`config.mk`:
```
export PLATFORM = ihp-sg13g2
export DESIGN_NAME = div_sequencer
export DESIGN_NICKNAME = d
export VERILOG_FILES = /design/src/rtl/div_pkg.sv /design/src/rtl/div_iter_counter.sv /design/src/rtl/div_sequencer.sv
export SDC_FILE = /design/constraint.sdc
export NUM_CORES = 1
export LEC_CHECK = 0
export ABC_CLOCK_PERIOD_IN_PS = 1400
export BUFFER_PORTS_ARGS = -buffer_cell sg13g2_buf_2
export CORE_AREA = 18 18 81 84
export DETAILED_ROUTE_END_ITERATION = 8
export DIE_AREA = 0 0 99 102
export HOLD_SLACK_MARGIN = 0.15
export SLEW_MARGIN = 20
export SYNTH_ARGS = -nofsm -noshare
export SYNTH_HDL_FRONTEND = slang
export SYNTH_SLANG_ARGS = --single-unit
```
`constraint.sdc`:
```
create_clock -name Clock -period 1.4 [get_ports Clock]
set_clock_uncertainty 0.15 [all_clocks]
set_input_delay 0.42 -clock Clock [delete_from_list [all_inputs] [get_ports Clock]]
set_output_delay 0.42 -clock Clock [all_outputs]
set_load 0.01 [all_outputs]
```
`src/rtl/div_pkg.sv`:
```
// Shared types for the bitslice divider sequencer: FSM state encoding and
// the bundle of control lines that fan out to every slice of the array.
package div_pkg;

  localparam int DIV_WIDTH   = 16;
  localparam int DIV_LATENCY = DIV_WIDTH + 4;

  typedef enum logic [2:0] {IDLE, LOAD, ITER, FIXUP, STORE, DONE} div_state_t;

  typedef struct packed {
    logic load_divl;
    logic load_divh;
    logic load_acc;
    logic store_acc;
    logic store_quot;
    logic store_rem;
    logic inv_op1;
    logic inv_op2;
    logic inv_result;
    logic inv_rem;
    logic op1_inv_cin;
    logic op2_inv_cin;
    logic result_inv_cin;
    logic acc_inv_cin;
    logic acc_cin;
    logic q_bit;
  } div_ctrl_t;

endpackage

```
`src/rtl/div_iter_counter.sv`:
```
// Iteration counter for the shift-subtract phase: counts 0..WIDTH-1 and
// holds at the terminal count so it can never wrap inside an operation.
module div_iter_counter #(
  parameter int WIDTH = 16
) (
  input  logic gclk,
  input  logic grst,
  input  logic clr,
  input  logic en,
  output logic tc
);
  localparam int CW = $clog2(WIDTH);

  logic [CW-1:0] cnt;

  assign tc = (cnt == CW'(WIDTH - 1));

  // Clear on reset or at operand load, advance once per iteration cycle.
  always_ff @(posedge gclk) begin
    if (grst || clr)      cnt <= '0;
    else if (en && !tc)   cnt <= cnt + 1'b1;
  end

endmodule

```
`src/rtl/div_sequencer.sv`:
```
// Control sequencer for the WIDTH-slice restoring divider array. Walks
// LOAD -> WIDTH x ITER -> FIXUP -> STORE -> DONE and decodes the slice
// control lines from the registered state plus the sign/zero flags latched
// at Start, so Start never reaches the outputs combinationally.
module div_sequencer
  import div_pkg::*;
#(
  parameter int WIDTH = DIV_WIDTH
) (
  input  logic Clock,
  input  logic Reset,
  input  logic Start,
  input  logic Signed,
  input  logic Op1_Sign,
  input  logic Op2_Sign,
  input  logic Div_Zero,
  input  logic Trial_Cout,
  output logic Busy,
  output logic Done,
  output logic Error,
  output logic LOAD_DIVL,
  output logic LOAD_DIVH,
  output logic LOAD_ACC,
  output logic STORE_ACC,
  output logic STORE_QUOT,
  output logic STORE_REM,
  output logic INV_OP1,
  output logic INV_OP2,
  output logic INV_RESULT,
  output logic INV_REM,
  output logic OP1_INV_Cin,
  output logic OP2_INV_Cin,
  output logic RESULT_INV_Cin,
  output logic ACC_INV_Cin,
  output logic ACC_Cin,
  output logic Q_Bit
);

  div_state_t state;
  logic       neg1, neg2, zero_flag;
  logic       cnt_tc;
  div_ctrl_t  ctrl;

  div_iter_counter #(.WIDTH(WIDTH)) u_cnt (
    .gclk (Clock),
    .grst (Reset),
    .clr  (state == LOAD),
    .en   (state == ITER),
    .tc   (cnt_tc)
  );

  // Sequencer state and the operand flags captured with the start command.
  always_ff @(posedge Clock) begin
    if (Reset) begin
      state     <= IDLE;
      neg1      <= 1'b0;
      neg2      <= 1'b0;
      zero_flag <= 1'b0;
    end else begin
      case (state)
        IDLE: if (Start) begin
          neg1      <= Signed & Op1_Sign;
          neg2      <= Signed & Op2_Sign;
          zero_flag <= 1'b0;
          state     <= LOAD;
        end
        LOAD: begin
          if (Div_Zero) begin
            zero_flag <= 1'b1;
            state     <= DONE;
          end else begin
            state     <= ITER;
          end
        end
        ITER:    if (cnt_tc) state <= FIXUP;
        FIXUP:   state <= STORE;
        STORE:   state <= DONE;
        DONE:    state <= IDLE;
        default: state <= IDLE;
      endcase
    end
  end

  // Control decode; only Q_Bit/STORE_ACC in ITER follow Trial_Cout directly.
  always_comb begin
    ctrl  = '0;
    Busy  = (state != IDLE);
    Done  = 1'b0;
    Error = 1'b0;
    case (state)
      LOAD: begin
        ctrl.load_divl   = 1'b1;
        ctrl.load_divh   = 1'b1;
        ctrl.load_acc    = 1'b1;
        ctrl.store_acc   = 1'b1;
        ctrl.inv_op1     = neg1;
        ctrl.op1_inv_cin = neg1;
        ctrl.inv_op2     = neg2;
        ctrl.op2_inv_cin = neg2;
      end
      ITER: begin
        // DIV enables with LOAD_ACC low select the shifted neighbour path.
        ctrl.load_divl   = 1'b1;
        ctrl.load_divh   = 1'b1;
        ctrl.acc_inv_cin = 1'b1;
        ctrl.acc_cin     = 1'b1;
        ctrl.q_bit       = Trial_Cout;
        ctrl.store_acc   = Trial_Cout;
      end
      FIXUP, STORE: begin
        ctrl.inv_result     = neg1 ^ neg2;
        ctrl.result_inv_cin = neg1 ^ neg2;
        ctrl.inv_rem        = neg2;
        ctrl.acc_inv_cin    = neg2;
        ctrl.store_quot     = (state == STORE);
        ctrl.store_rem      = (state == STORE);
      end
      DONE: begin
        Done  = 1'b1;
        Error = zero_flag;
      end
      default: ;
    endcase
  end

  assign LOAD_DIVL      = ctrl.load_divl;
  assign LOAD_DIVH      = ctrl.load_divh;
  assign LOAD_ACC       = ctrl.load_acc;
  assign STORE_ACC      = ctrl.store_acc;
  assign STORE_QUOT     = ctrl.store_quot;
  assign STORE_REM      = ctrl.store_rem;
  assign INV_OP1        = ctrl.inv_op1;
  assign INV_OP2        = ctrl.inv_op2;
  assign INV_RESULT     = ctrl.inv_result;
  assign INV_REM        = ctrl.inv_rem;
  assign OP1_INV_Cin    = ctrl.op1_inv_cin;
  assign OP2_INV_Cin    = ctrl.op2_inv_cin;
  assign RESULT_INV_Cin = ctrl.result_inv_cin;
  assign ACC_INV_Cin    = ctrl.acc_inv_cin;
  assign ACC_Cin        = ctrl.acc_cin;
  assign Q_Bit          = ctrl.q_bit;

endmodule

```
# [Yosys cells after proc, flatten, opt, wreduce, memory -nomap -nowiden]
# Cells that the tools add are included.
[totals] regBits=10 latch_bits=0 ram_bits=0 romBits=0 inputBits=8 out_inout_bits=19 word_cells=47 mem_count=0
[op_classes] addsub=1 multipliers=0 div=0 magnitude_cmp=0 eq_ne=9 shift=0 muxes=18 bitwise=3 n_reduce_logical=11
[ops] operator="case mux 3 bit (5 select lines)" n=1
[ops] operator="2-to-1 mux 2 bit" n=5
[ops] operator="2-to-1 mux 3 bit" n=3
[ops] operator="equality test 3 x 2 -> 1 bit, second input constant" n=2
[ops] operator="equality test 3 bit, second input constant" n=2
[ops] operator="2-to-1 mux 1 bit" n=6
[ops] operator="!= test 2 bit, second input constant" n=3
[ops] operator="case mux 1 bit (2 select lines)" n=3
[ops] operator="adder 4 x 1 -> 4 bit, second input constant" n=1
[ops] operator="equality test 4 bit, second input constant" n=1
[ops] operator="AND reduction 2 bit" n=2
[ops] operator="OR reduction 2 bit" n=2
[ops] operator="equality test 3 x 1 -> 1 bit, second input constant" n=1
[ops] operator="zero test 3 bit" n=1
[ops] operator="AND reduction 3 bit" n=1
[ops] operator="nonzero test 3 bit" n=1
[ops] operator="bitwise AND 1 bit" n=2
[ops] operator="nonzero test 2 bit" n=1
[ops] operator="logical AND 1 bit" n=1
[ops] operator="zero test 1 bit" n=1
[ops] operator="logical OR 1 bit" n=1
[ops] operator="XOR 1 bit" n=1

# [Logic depth before layout (Yosys ltp)]
# Gate-level depths: netlist (run 1).
[logic_depth] ltp_word=3 mapped_depth=5

# [Modules after synthesis]
# From an unflattened synthesis (run 1), not the netlist that was laid out.
[hier_totals] cells_unflattened=81 hier_area_um2=1163.0
[by_module_without_submodules] module="div_sequencer" n_inst=1 cells_each=60 area_each_um2=789.2 seq_area_each_um2=293.9
[by_module_without_submodules] module="div_iter_counter" n_inst=1 cells_each=21 area_each_um2=373.8 seq_area_each_um2=196.0

# [Worst setup path before layout (run 1)]
# OpenSTA, ideal clock, no wires.
[synth_path] kind="register to output" start="reg state[2]" end="out RESULT_INV_Cin" arrival_time_ns=0.779 required_time_ns=0.830 slack_ns=0.051 stages_incl_launch_ff=5 cell_sequence="dfrbpq_1 nor2b_1 a22oi_1 nor2_1 buf_1"
[synth_via] elab_chain_cells=3
[synth_lines] element="start: declaration" line="div_sequencer.sv:39" source="div_state_t state;"
[synth_lines] element="start signal: assignment" line="div_sequencer.sv:55" source="state <= IDLE;"
[synth_lines] element="start signal: assignment" line="div_sequencer.sv:65" source="state <= LOAD;"
[synth_lines] element="start signal: assignment" line="div_sequencer.sv:70" source="state <= DONE;"
[synth_lines] element="equality test 3 bit / equality test 3 x 2 -> 1 bit (equally long branches)" line="div_sequencer.sv:90" source="case (state)"
[synth_lines] element="OR reduction 2 bit *" line="div_sequencer.sv:90"
[synth_lines] element="2-to-1 mux 1 bit *" line="div_sequencer.sv:90"
[synth_lines] element="end: declaration" line="div_sequencer.sv:33" source="output logic RESULT_INV_Cin,"
# Every way passes the cells marked *; elsewhere a longest branch is shown, timed or not.

# [Worst setup path in the final report (run 1)]
[layout_path] start="reg state[2]" end="out ACC_INV_Cin"
[layout_via] elab_chain_cells=3
[layout_lines] element="equality test 3 bit / equality test 3 x 2 -> 1 bit (equally long branches)" line="div_sequencer.sv:90"
[layout_lines] element="OR reduction 2 bit" line="div_sequencer.sv:90"
[layout_lines] element="case mux 1 bit (2 select lines) *" line="div_sequencer.sv:90"
[layout_lines] element="end: declaration" line="div_sequencer.sv:34" source="output logic ACC_INV_Cin,"
# Marked as above.

==> impl_metrics.json, run 1 <==
{
  "status": "finished with violations",
  "violations": "setup timing",
  "synth_top_area_frac": 0.416,
  "h-tree-depth": 1,
  "core_region_area_um2": 4010,
  "num-nets-final": 148,
  "clock-sinks": 10,
  "die_x_um": 99,
  "synthFlopType": "dfrbpq_1",
  "initial_core_util": 0.294,
  "clockBufferDepth": 2,
  "fin_crit_ns": 1.45,
  "drc": 0,
  "tns_ns": -0.206,
  "cts_made_buffers": 3,
  "cp-end-kind": "output port",
  "critical_path.startpoint_type": "flip-flop",
  "cts_root_buf": "buf_2",
  "dp_hpwl_mm": 1.96,
  "ys_ff_latch": 10,
  "syn_to_final_growth_pct": 41.0,
  "ir_worst_vdd_mv": 2.73,
  "ioPinCount": 27,
  "gp_congestion": 0.470,
  "grt_max_degree": 8,
  "grt_pass1_wl_mm": 4.26,
  "die-height_um": 102,
  "max_freq_mhz": 690,
  "hold_viol": 0,
  "drtIter0Drc": 87,
  "yosys_warnings": 1,
  "synthTopCellsByArea": "dfrbpq_1 (42%), a21oi_1 (5.4%), and2_1 (5.4%)",
  "syn_inst": 80,
  "tapCellCount": 0,
  "hold_path_class": "reg -> reg",
  "rsz0062_at_grt": "true",
  "grt_pass1_vias": 698,
  "cts_tree": "built",
  "worstMarginPinSlew_ns": 0.165,
  "p_leak_nw": 155,
  "grt_overflow": 0,
  "relSlewSlack": 0.934,
  "vias": 751,
  "design_area_um2": 1660,
  "path_class": "reg -> out",
  "cts_hold_buf": 0,
  "rows": 17,
  "crit_path_max_fanout": 6,
  "viasPerCell": 5.44,
  "dieArea_um2": 10100,
  "required_ns": 0.83,
  "place_area_um2": 1420,
  "synthDistinctLibCells": 27,
  "pre_cts_ws_ns": 0.0364,
  "insertion_delay_ns": 0.16,
  "antenna_found_initial": 0,
  "drv_fanout": 0,
  "cp.arrival_ns": 0.88,
  "avgSynthCellArea_um2": 14.7,
  "drtPass1Iterations": 4,
  "synth_area_leader_cell": "dfrbpq_1",
  "ys_seq_area_frac": 0.416,
  "drt_wl_total_mm": 3.00,
  "hold_slack_ns": 0.160,
  "period_share": 1.04,
  "maxSlewViolCount": 0,
  "wire_per_inst_um": 21.7,
  "drtAntennaViolNets": 0,
  "io_buffers": 26,
  "finalWorstSetupSlack_ns": -0.0499,
  "setup_viol": 11,
  "layout-drive-gt1-share": 0.333,
  "cap_violations": 0,
  "synthesis.area_um2": 1180,
  "fin_util": 0.414,
  "power_density_nw_per_um2": 449,
  "cts.clk_slew.worst_paths_ns": 0.06,
  "insertedDiodeCount": 0,
  "track_usage": 0.0394
}
power by group:
part           internal (mW)  total [mW]  switching [mW]
logic                  0.105       0.218           0.113
clock network         0.0427       0.102          0.0595
registers              0.410       0.426          0.0154
total                  0.558       0.746           0.188
cell usage in the layout (no fill, tap or decap), types with 2 or more instances in the layout:
cell type and instances:
inv_1 7, nor2_1 3, a21o_1 2, nand4_1 4
nand2_2 2, and4_1 2, and2_1 6, a22oi_1 2
dfrbpq_2 3, tiehi 10, dfrbpq_1 7, nor2_2 2
nor3_1 3, o21ai_1 3, nand2b_1 2, a221oi_1 3
inv_2 2, buf_2 30, buf_1 24, a21oi_1 7
nor2b_2 3
kinds of logic after synthesis:
logic type / share of synthesized area
AND/OR/NAND/NOR: 0.294
AO/OA/AOI/OAI: 0.154
buffers and inverters: 0.117
flip-flops: 0.416
XOR/XNOR: 0.0123
other: 0.00616
stage by stage:
step	power [mW]	cells
CTS	0.694	124
floorplan	0.539	89
global route	0.784	138
detailed placement	0.582	112
global placement	0.580	112
finish	0.746	138
area by class of cell:
type / instances / area [um^2]
Fill cell: 255 / 2350
Tie cell: 10 / 72.6
Inverter: 10 / 63.5
Multi-Input combinational cell: 53 / 559
Timing Repair Buffer: 52 / 443
Clock buffer: 3 / 27.2
Sequential cell: 10 / 495
per-layer routing:
layer / wire length (um) / GRT usage / up-vias
Metal1: - / - / 388
Metal3: 1180 / 0.0513 / 33
Metal2: 1570 / 0.110 / 330
Metal4: 241 / 0.00329 / 0
Metal5: 0 / 0 / -
timing repair:
item | in CTS | in global routing
setup buffers | 9 | 14
resized for setup | 6 | 7
endpoints found under the hold margin | 0 | 0
pin swaps | 2 | 5
setup endpoints to repair | 18 | 16
Yosys cell counts, types with 2 or more instances:
cell / n
a21oi_1: 7
nor3_1: 3
a22oi_1: 2
dfrbpq_1: 10
nor2b_2: 2
a221oi_1: 3
buf_1: 5
inv_1: 9
a21o_1: 2
nand2b_1: 2
nand4_1: 4
and2_1: 7
nand2_1: 2
nor2b_1: 2
o21ai_1: 3
and4_1: 2
nor2_1: 5
flip-flops by register name, indices dropped and copies added, names as in the netlist:
register,count
neg1,1
neg2,1
state,3
u_cnt.cnt,4
zero_flag,1
path summary, 6_finish.rpt:
path,end,from,slack [ns],depth (start not counted)
worst max-delay path,ACC_INV_Cin,state[2],-0.05,4
worst min-delay path,zero_flag,zero_flag,0.16,2
worst max register to register,neg2,state[2],-0.03,10
worst min register to register,zero_flag,zero_flag,0.16,2
worst max-delay path, stage by stage, from the launching register on:
cell and delay, ns:
dfrbpq_2 0.22, nor2b_2 0.14, a22oi_1 0.13, o21ai_1 0.11, buf_2 0.11
Power figures use the tool's default switching activity.
==> run 2: changes to the inputs <==
Settings changed: ABC_CLOCK_PERIOD_IN_PS 1400 to 1550.
Clock period 1.4 ns to 1.55 ns, I/O delays scaled along.
==> impl_metrics.json, run 2 (same netlist as run 1, synthesis figures left out) <==
{
  "status": "finished, final reports clean",
  "clock_power_share": 0.142,
  "p_leak_nw": 162,
  "die-height_um": 102,
  "gp_congestion": 0.470,
  "antenna_found_initial": 0,
  "hold_path_class": "reg -> reg",
  "relSlewSlack": 0.938,
  "combPwrFrac": 0.248,
  "cts_tree": "built",
  "drc": 0,
  "ir_worst_vdd_mv": 1.73,
  "num-nets-final": 127,
  "dp_hpwl_mm": 2.03,
  "critical_path.startpoint_type": "flip-flop",
  "maxSlewViolCount": 0,
  "cp-end-kind": "output port",
  "drtIter0Drc": 71,
  "cts.clk_slew.worst_paths_ns": 0.06,
  "io_buffers": 26,
  "drtPass1Iterations": 4,
  "largest_reg_flops": 4,
  "setup_viol": 0,
  "fin_crit_ns": 1.48,
  "p_seq_frac": 0.610,
  "reg.largest.list": "u_cnt.cnt x4, state x3",
  "wire_per_inst_um": 20.9,
  "grt_overflow": 0,
  "clockBufferDepth": 2,
  "insertedDiodeCount": 0,
  "cts_root_buf": "buf_2",
  "drt_wl_total_mm": 2.45,
  "syn_to_final_growth_pct": 27.1,
  "power_switching_uw": 146,
  "fin_util": 0.373,
  "hold_viol": 0,
  "h-tree-depth": 1,
  "final_cell_mix": "buf_2 (29), tiehi (10), inv_1 (8), dfrbpq_1 (8), a21oi_1 (7)",
  "top_layer_used": "Metal4",
  "layout-drive-gt1-share": 0.368,
  "internal-power_uw": 480,
  "tapCellCount": 0,
  "max_freq_mhz": 676,
  "crit_path_max_fanout": 8,
  "clock-sinks": 10,
  "drv_fanout": 0,
  "required_ns": 0.93,
  "fillers": 271,
  "worstMarginPinSlew_ns": 0.155,
  "top_register": "u_cnt.cnt",
  "die_x_um": 99,
  "dieArea_um2": 10100,
  "grt_pass1_vias": 628,
  "tns_ns": 0,
  "finalPower_uw": 626,
  "core_region_area_um2": 4010,
  "wl_metal4_um": 39,
  "metal2Wirelength_mm": 1.35,
  "cts_made_buffers": 3,
  "cap_violations": 0,
  "viasPerCell": 5.43,
  "vias": 635,
  "period_share": 0.954,
  "path_class": "reg -> out",
  "cp.arrival_ns": 0.86,
  "initial_core_util": 0.294,
  "wl_metal3_mm": 1.06,
  "power_density_nw_per_um2": 418,
  "track_usage": 0.0348,
  "hold_slack_ns": 0.161,
  "mostFrequentLayoutCell": "buf_2",
  "cts_hold_buf": 0,
  "insertion_delay_ns": 0.16,
  "swShare": 0.233,
  "drtAntennaViolNets": 0,
  "ioPinCount": 27,
  "grt_pass1_wl_mm": 3.95,
  "rows": 17,
  "grt_max_degree": 9
}
-- run 2: through the flow --
step	setup WS (ns)	instance area, um^2	instances
after global placement	0.155	1420	112
after CTS	0.0136	1460	115
after detailed placement	0.133	1420	112
after floorplan	0.156	1240	89
final	0.0717	1500	117
after global routing	-0.00507	1500	117
-- run 2: worst max-delay path: stages (launching register included) --
cell and delay [ns]:
dfrbpq_2 0.25, nor2b_2 0.14, nand2_2 0.09, inv_4 0.05, a21o_1 0.11, buf_2 0.08
-- run 2: repair_timing --
action / 4_1_cts / 5_1_grt
endpoints found under the setup margin: 8 / 12
cloned: 0 / 0
setup buffers: 0 / 2
resized for setup: 5 / 7
pin swaps: 0 / 4
hold endpoints to repair: 0 / 0
-- run 2: final cells by class --
class | count | area (um^2) | area share
clock buffers | 3 | 27.2 | 0.0182
inverters | 10 | 61.7 | 0.0412
repair buffers | 31 | 287 | 0.192
flip-flops and latches | 10 | 494 | 0.330
tie cells | 10 | 72.6 | 0.0485
multi-input cells | 53 | 555 | 0.371
-- run 2: final timing paths --
check	depth (start not counted)	slack (ns)	start	endpoint
setup / recovery	5	0.07	state[1]	STORE_ACC
hold / removal	2	0.16	u_cnt.cnt[1]	u_cnt.cnt[1]
setup reg to reg	4	0.47	state[1]	u_cnt.cnt[2]
hold reg to reg	2	0.16	u_cnt.cnt[1]	u_cnt.cnt[1]
-- run 2: power by group through the flow --
stage	Clock (mW)	Sequential, mW	Combinational [mW]
floorplan	0	0.385	0.103
global placement	0	0.384	0.140
detailed placement	0	0.385	0.142
CTS	0.0952	0.379	0.146
global route	0.104	0.382	0.173
finish	0.0892	0.382	0.155
-- run 2: per-layer routing --
layer	vias to the layer above	GRT usage
Metal5	-	0
Metal4	0	0
Metal3	12	0.0476
Metal2	278	0.0969
Metal1	345	-
==> run 3: changes to the inputs <==
Settings changed: PLACE_DENSITY from default to 0.53, SYNTH_HIERARCHICAL from default to 1.
==> impl_metrics.json, run 3 <==
{
  "status": "finished, final reports clean",
  "startpoint": "state[2]",
  "relSlewSlack": 0.934,
  "fillers": 281,
  "cp-end-kind": "output port",
  "p_leak_nw": 155,
  "grt_max_degree": 9,
  "cts_made_buffers": 3,
  "hold_path_class": "reg -> reg",
  "io_buffers": 26,
  "h-tree-depth": 1,
  "min_from": "zero_flag",
  "dieArea_um2": 10100,
  "largest_reg_flops": 4,
  "setup_viol": 0,
  "die_x_um": 99,
  "design_area_um2": 1580,
  "r2r-start": "state[1]",
  "drtIter0Drc": 38,
  "cts_root_buf": "buf_2",
  "viasPerCell": 5.40,
  "required_ns": 0.93,
  "cp.arrival_ns": 0.88,
  "slowest_stage": "dfrbpq_2",
  "syn_inst": 81,
  "period_share": 0.965,
  "synthesis.area_um2": 1160,
  "avgSynthCellArea_um2": 14.4,
  "dp_hpwl_mm": 2.12,
  "ys_ff_latch": 10,
  "layout-drive-gt1-share": 0.367,
  "top_register": "u_cnt/cnt",
  "synthMostInstantiatedCell": "dfrbpq_1",
  "power_density_nw_per_um2": 409,
  "insertedDiodeCount": 0,
  "yosys_warnings": 4,
  "hold_viol": 0,
  "drtAntennaViolNets": 0,
  "die-height_um": 102,
  "ioPinCount": 27,
  "synthDistinctLibCells": 25,
  "synth_top_area_frac": 0.421,
  "crit_top_cell": "buf_2",
  "cts.clk_slew.worst_paths_ns": 0.07,
  "cts_tree": "built",
  "crit_path_max_incr_delay_ns": 0.24,
  "track_usage": 0.0368,
  "clockBufferDepth": 2,
  "wire_per_inst_um": 21.8,
  "synth_commonest_cells": "dfrbpq_1 (10), inv_1 (9), and2_1 (7), a21oi_1 (6), nor2_1 (6)",
  "synthFlopType": "dfrbpq_1",
  "fin_util": 0.394,
  "cap_violations": 0,
  "tapCellCount": 0,
  "drt_wl_total_mm": 2.79,
  "rsz0062_at_grt": "true",
  "grt_pass1_wl_mm": 4.02,
  "critical_path.startpoint_type": "flip-flop",
  "ir_worst_vdd_mv": 2.04,
  "fin_crit_ns": 1.50,
  "path_cells": "buf_2, a22oi_1, o21ai_1, buf_2",
  "insertion_delay_ns": 0.17,
  "initial_core_util": 0.290,
  "final_cell_mix": "buf_2 (32), buf_1 (13), tiehi (10)",
  "antenna_found_initial": 0,
  "path_class": "reg -> out",
  "grt_overflow": 0,
  "grt_pass1_vias": 623,
  "synthTopCellsByArea": "dfrbpq_1 (42%), and2_1 (5.5%), a21oi_1 (4.7%)",
  "place_area_um2": 1450,
  "pre_cts_ws_ns": 0.115,
  "drtPass1Iterations": 4,
  "synth_area_leader_cell": "dfrbpq_1",
  "max_freq_mhz": 668,
  "syn_to_final_growth_pct": 35.7,
  "num-nets-final": 138,
  "gp_congestion": 0.502,
  "finalWorstSetupSlack_ns": 0.0536,
  "mostFrequentLayoutCell": "buf_2",
  "core_region_area_um2": 4010,
  "clock-sinks": 10,
  "rows": 17,
  "reg.largest.list": "u_cnt/cnt x4, state x3",
  "tns_ns": 0,
  "drv_fanout": 0,
  "drc": 0,
  "finalPower_uw": 646,
  "vias": 691,
  "worstMarginPinSlew_ns": 0.165,
  "maxSlewViolCount": 0,
  "ys_seq_area_frac": 0.421,
  "crit_path_max_fanout": 7
}
run 3: path summary, 6_finish.rpt:
check            endpoint  slack (ns)  cells after the start
max           ACC_INV_Cin        0.05                      4
max reg2reg  u_cnt/cnt[2]        0.38                      6
min             zero_flag        0.17                      2
min reg2reg     zero_flag        0.17                      2
run 3: what timing repair did:
action                     in CTS  in global routing
hold buffers                    0                  0
hold endpoints to repair        0                  0
pin swaps                       0                  3
setup buffers                   0                  9
setup endpoints to repair      11                 12
resized for setup               7                  7
run 3: cell families after synthesis:
logic type,after synthesis,synth area share
buf+inv,16,0.0998
simple gates,36,0.309
other cells,2,0.0125
compound gates,16,0.145
flops,10,0.421
xor+xnor,1,0.0125
run 3: layout make-up:
cell class | instances | area, um^2 | area share
clock buffer | 3 | 27.2 | 0.0172
inverter | 10 | 61.7 | 0.0391
multi-input combinational | 53 | 564 | 0.357
sequential | 10 | 495 | 0.314
tie | 10 | 72.6 | 0.0460
timing repair buffer | 42 | 357 | 0.226
run 3: report_power, final:
part	internal [mW]	total, mW	switching, mW
clock network	0.0387	0.0973	0.0585
registers	0.369	0.382	0.0127
logic	0.0795	0.167	0.0873
run 3: metrics by stage:
stage	hold slack [ns]	cells
after floorplan	0.123	89
after detailed placement	0.153	116
after global routing	0.193	128
final	0.167	128
after CTS	0.174	119
after global placement	0.153	116
run 3: metal layers:
layer / wire length [um] / part of all wire / vias to the layer above / GRT usage
Metal1: - / - / 365 / -
Metal3: 985 / 0.35 / 40 / 0.0476
Metal5: 0 / 0 / - / 0
Metal2: 1580 / 0.57 / 286 / 0.106
Metal4: 225 / 0.081 / 0 / 0
run 3: worst max-delay path: cells and delay by family, from the launching register on:
kind            cells  cell delay (ns)
compound gates      2             0.25
buf+inv             2             0.22
flops               1             0.24
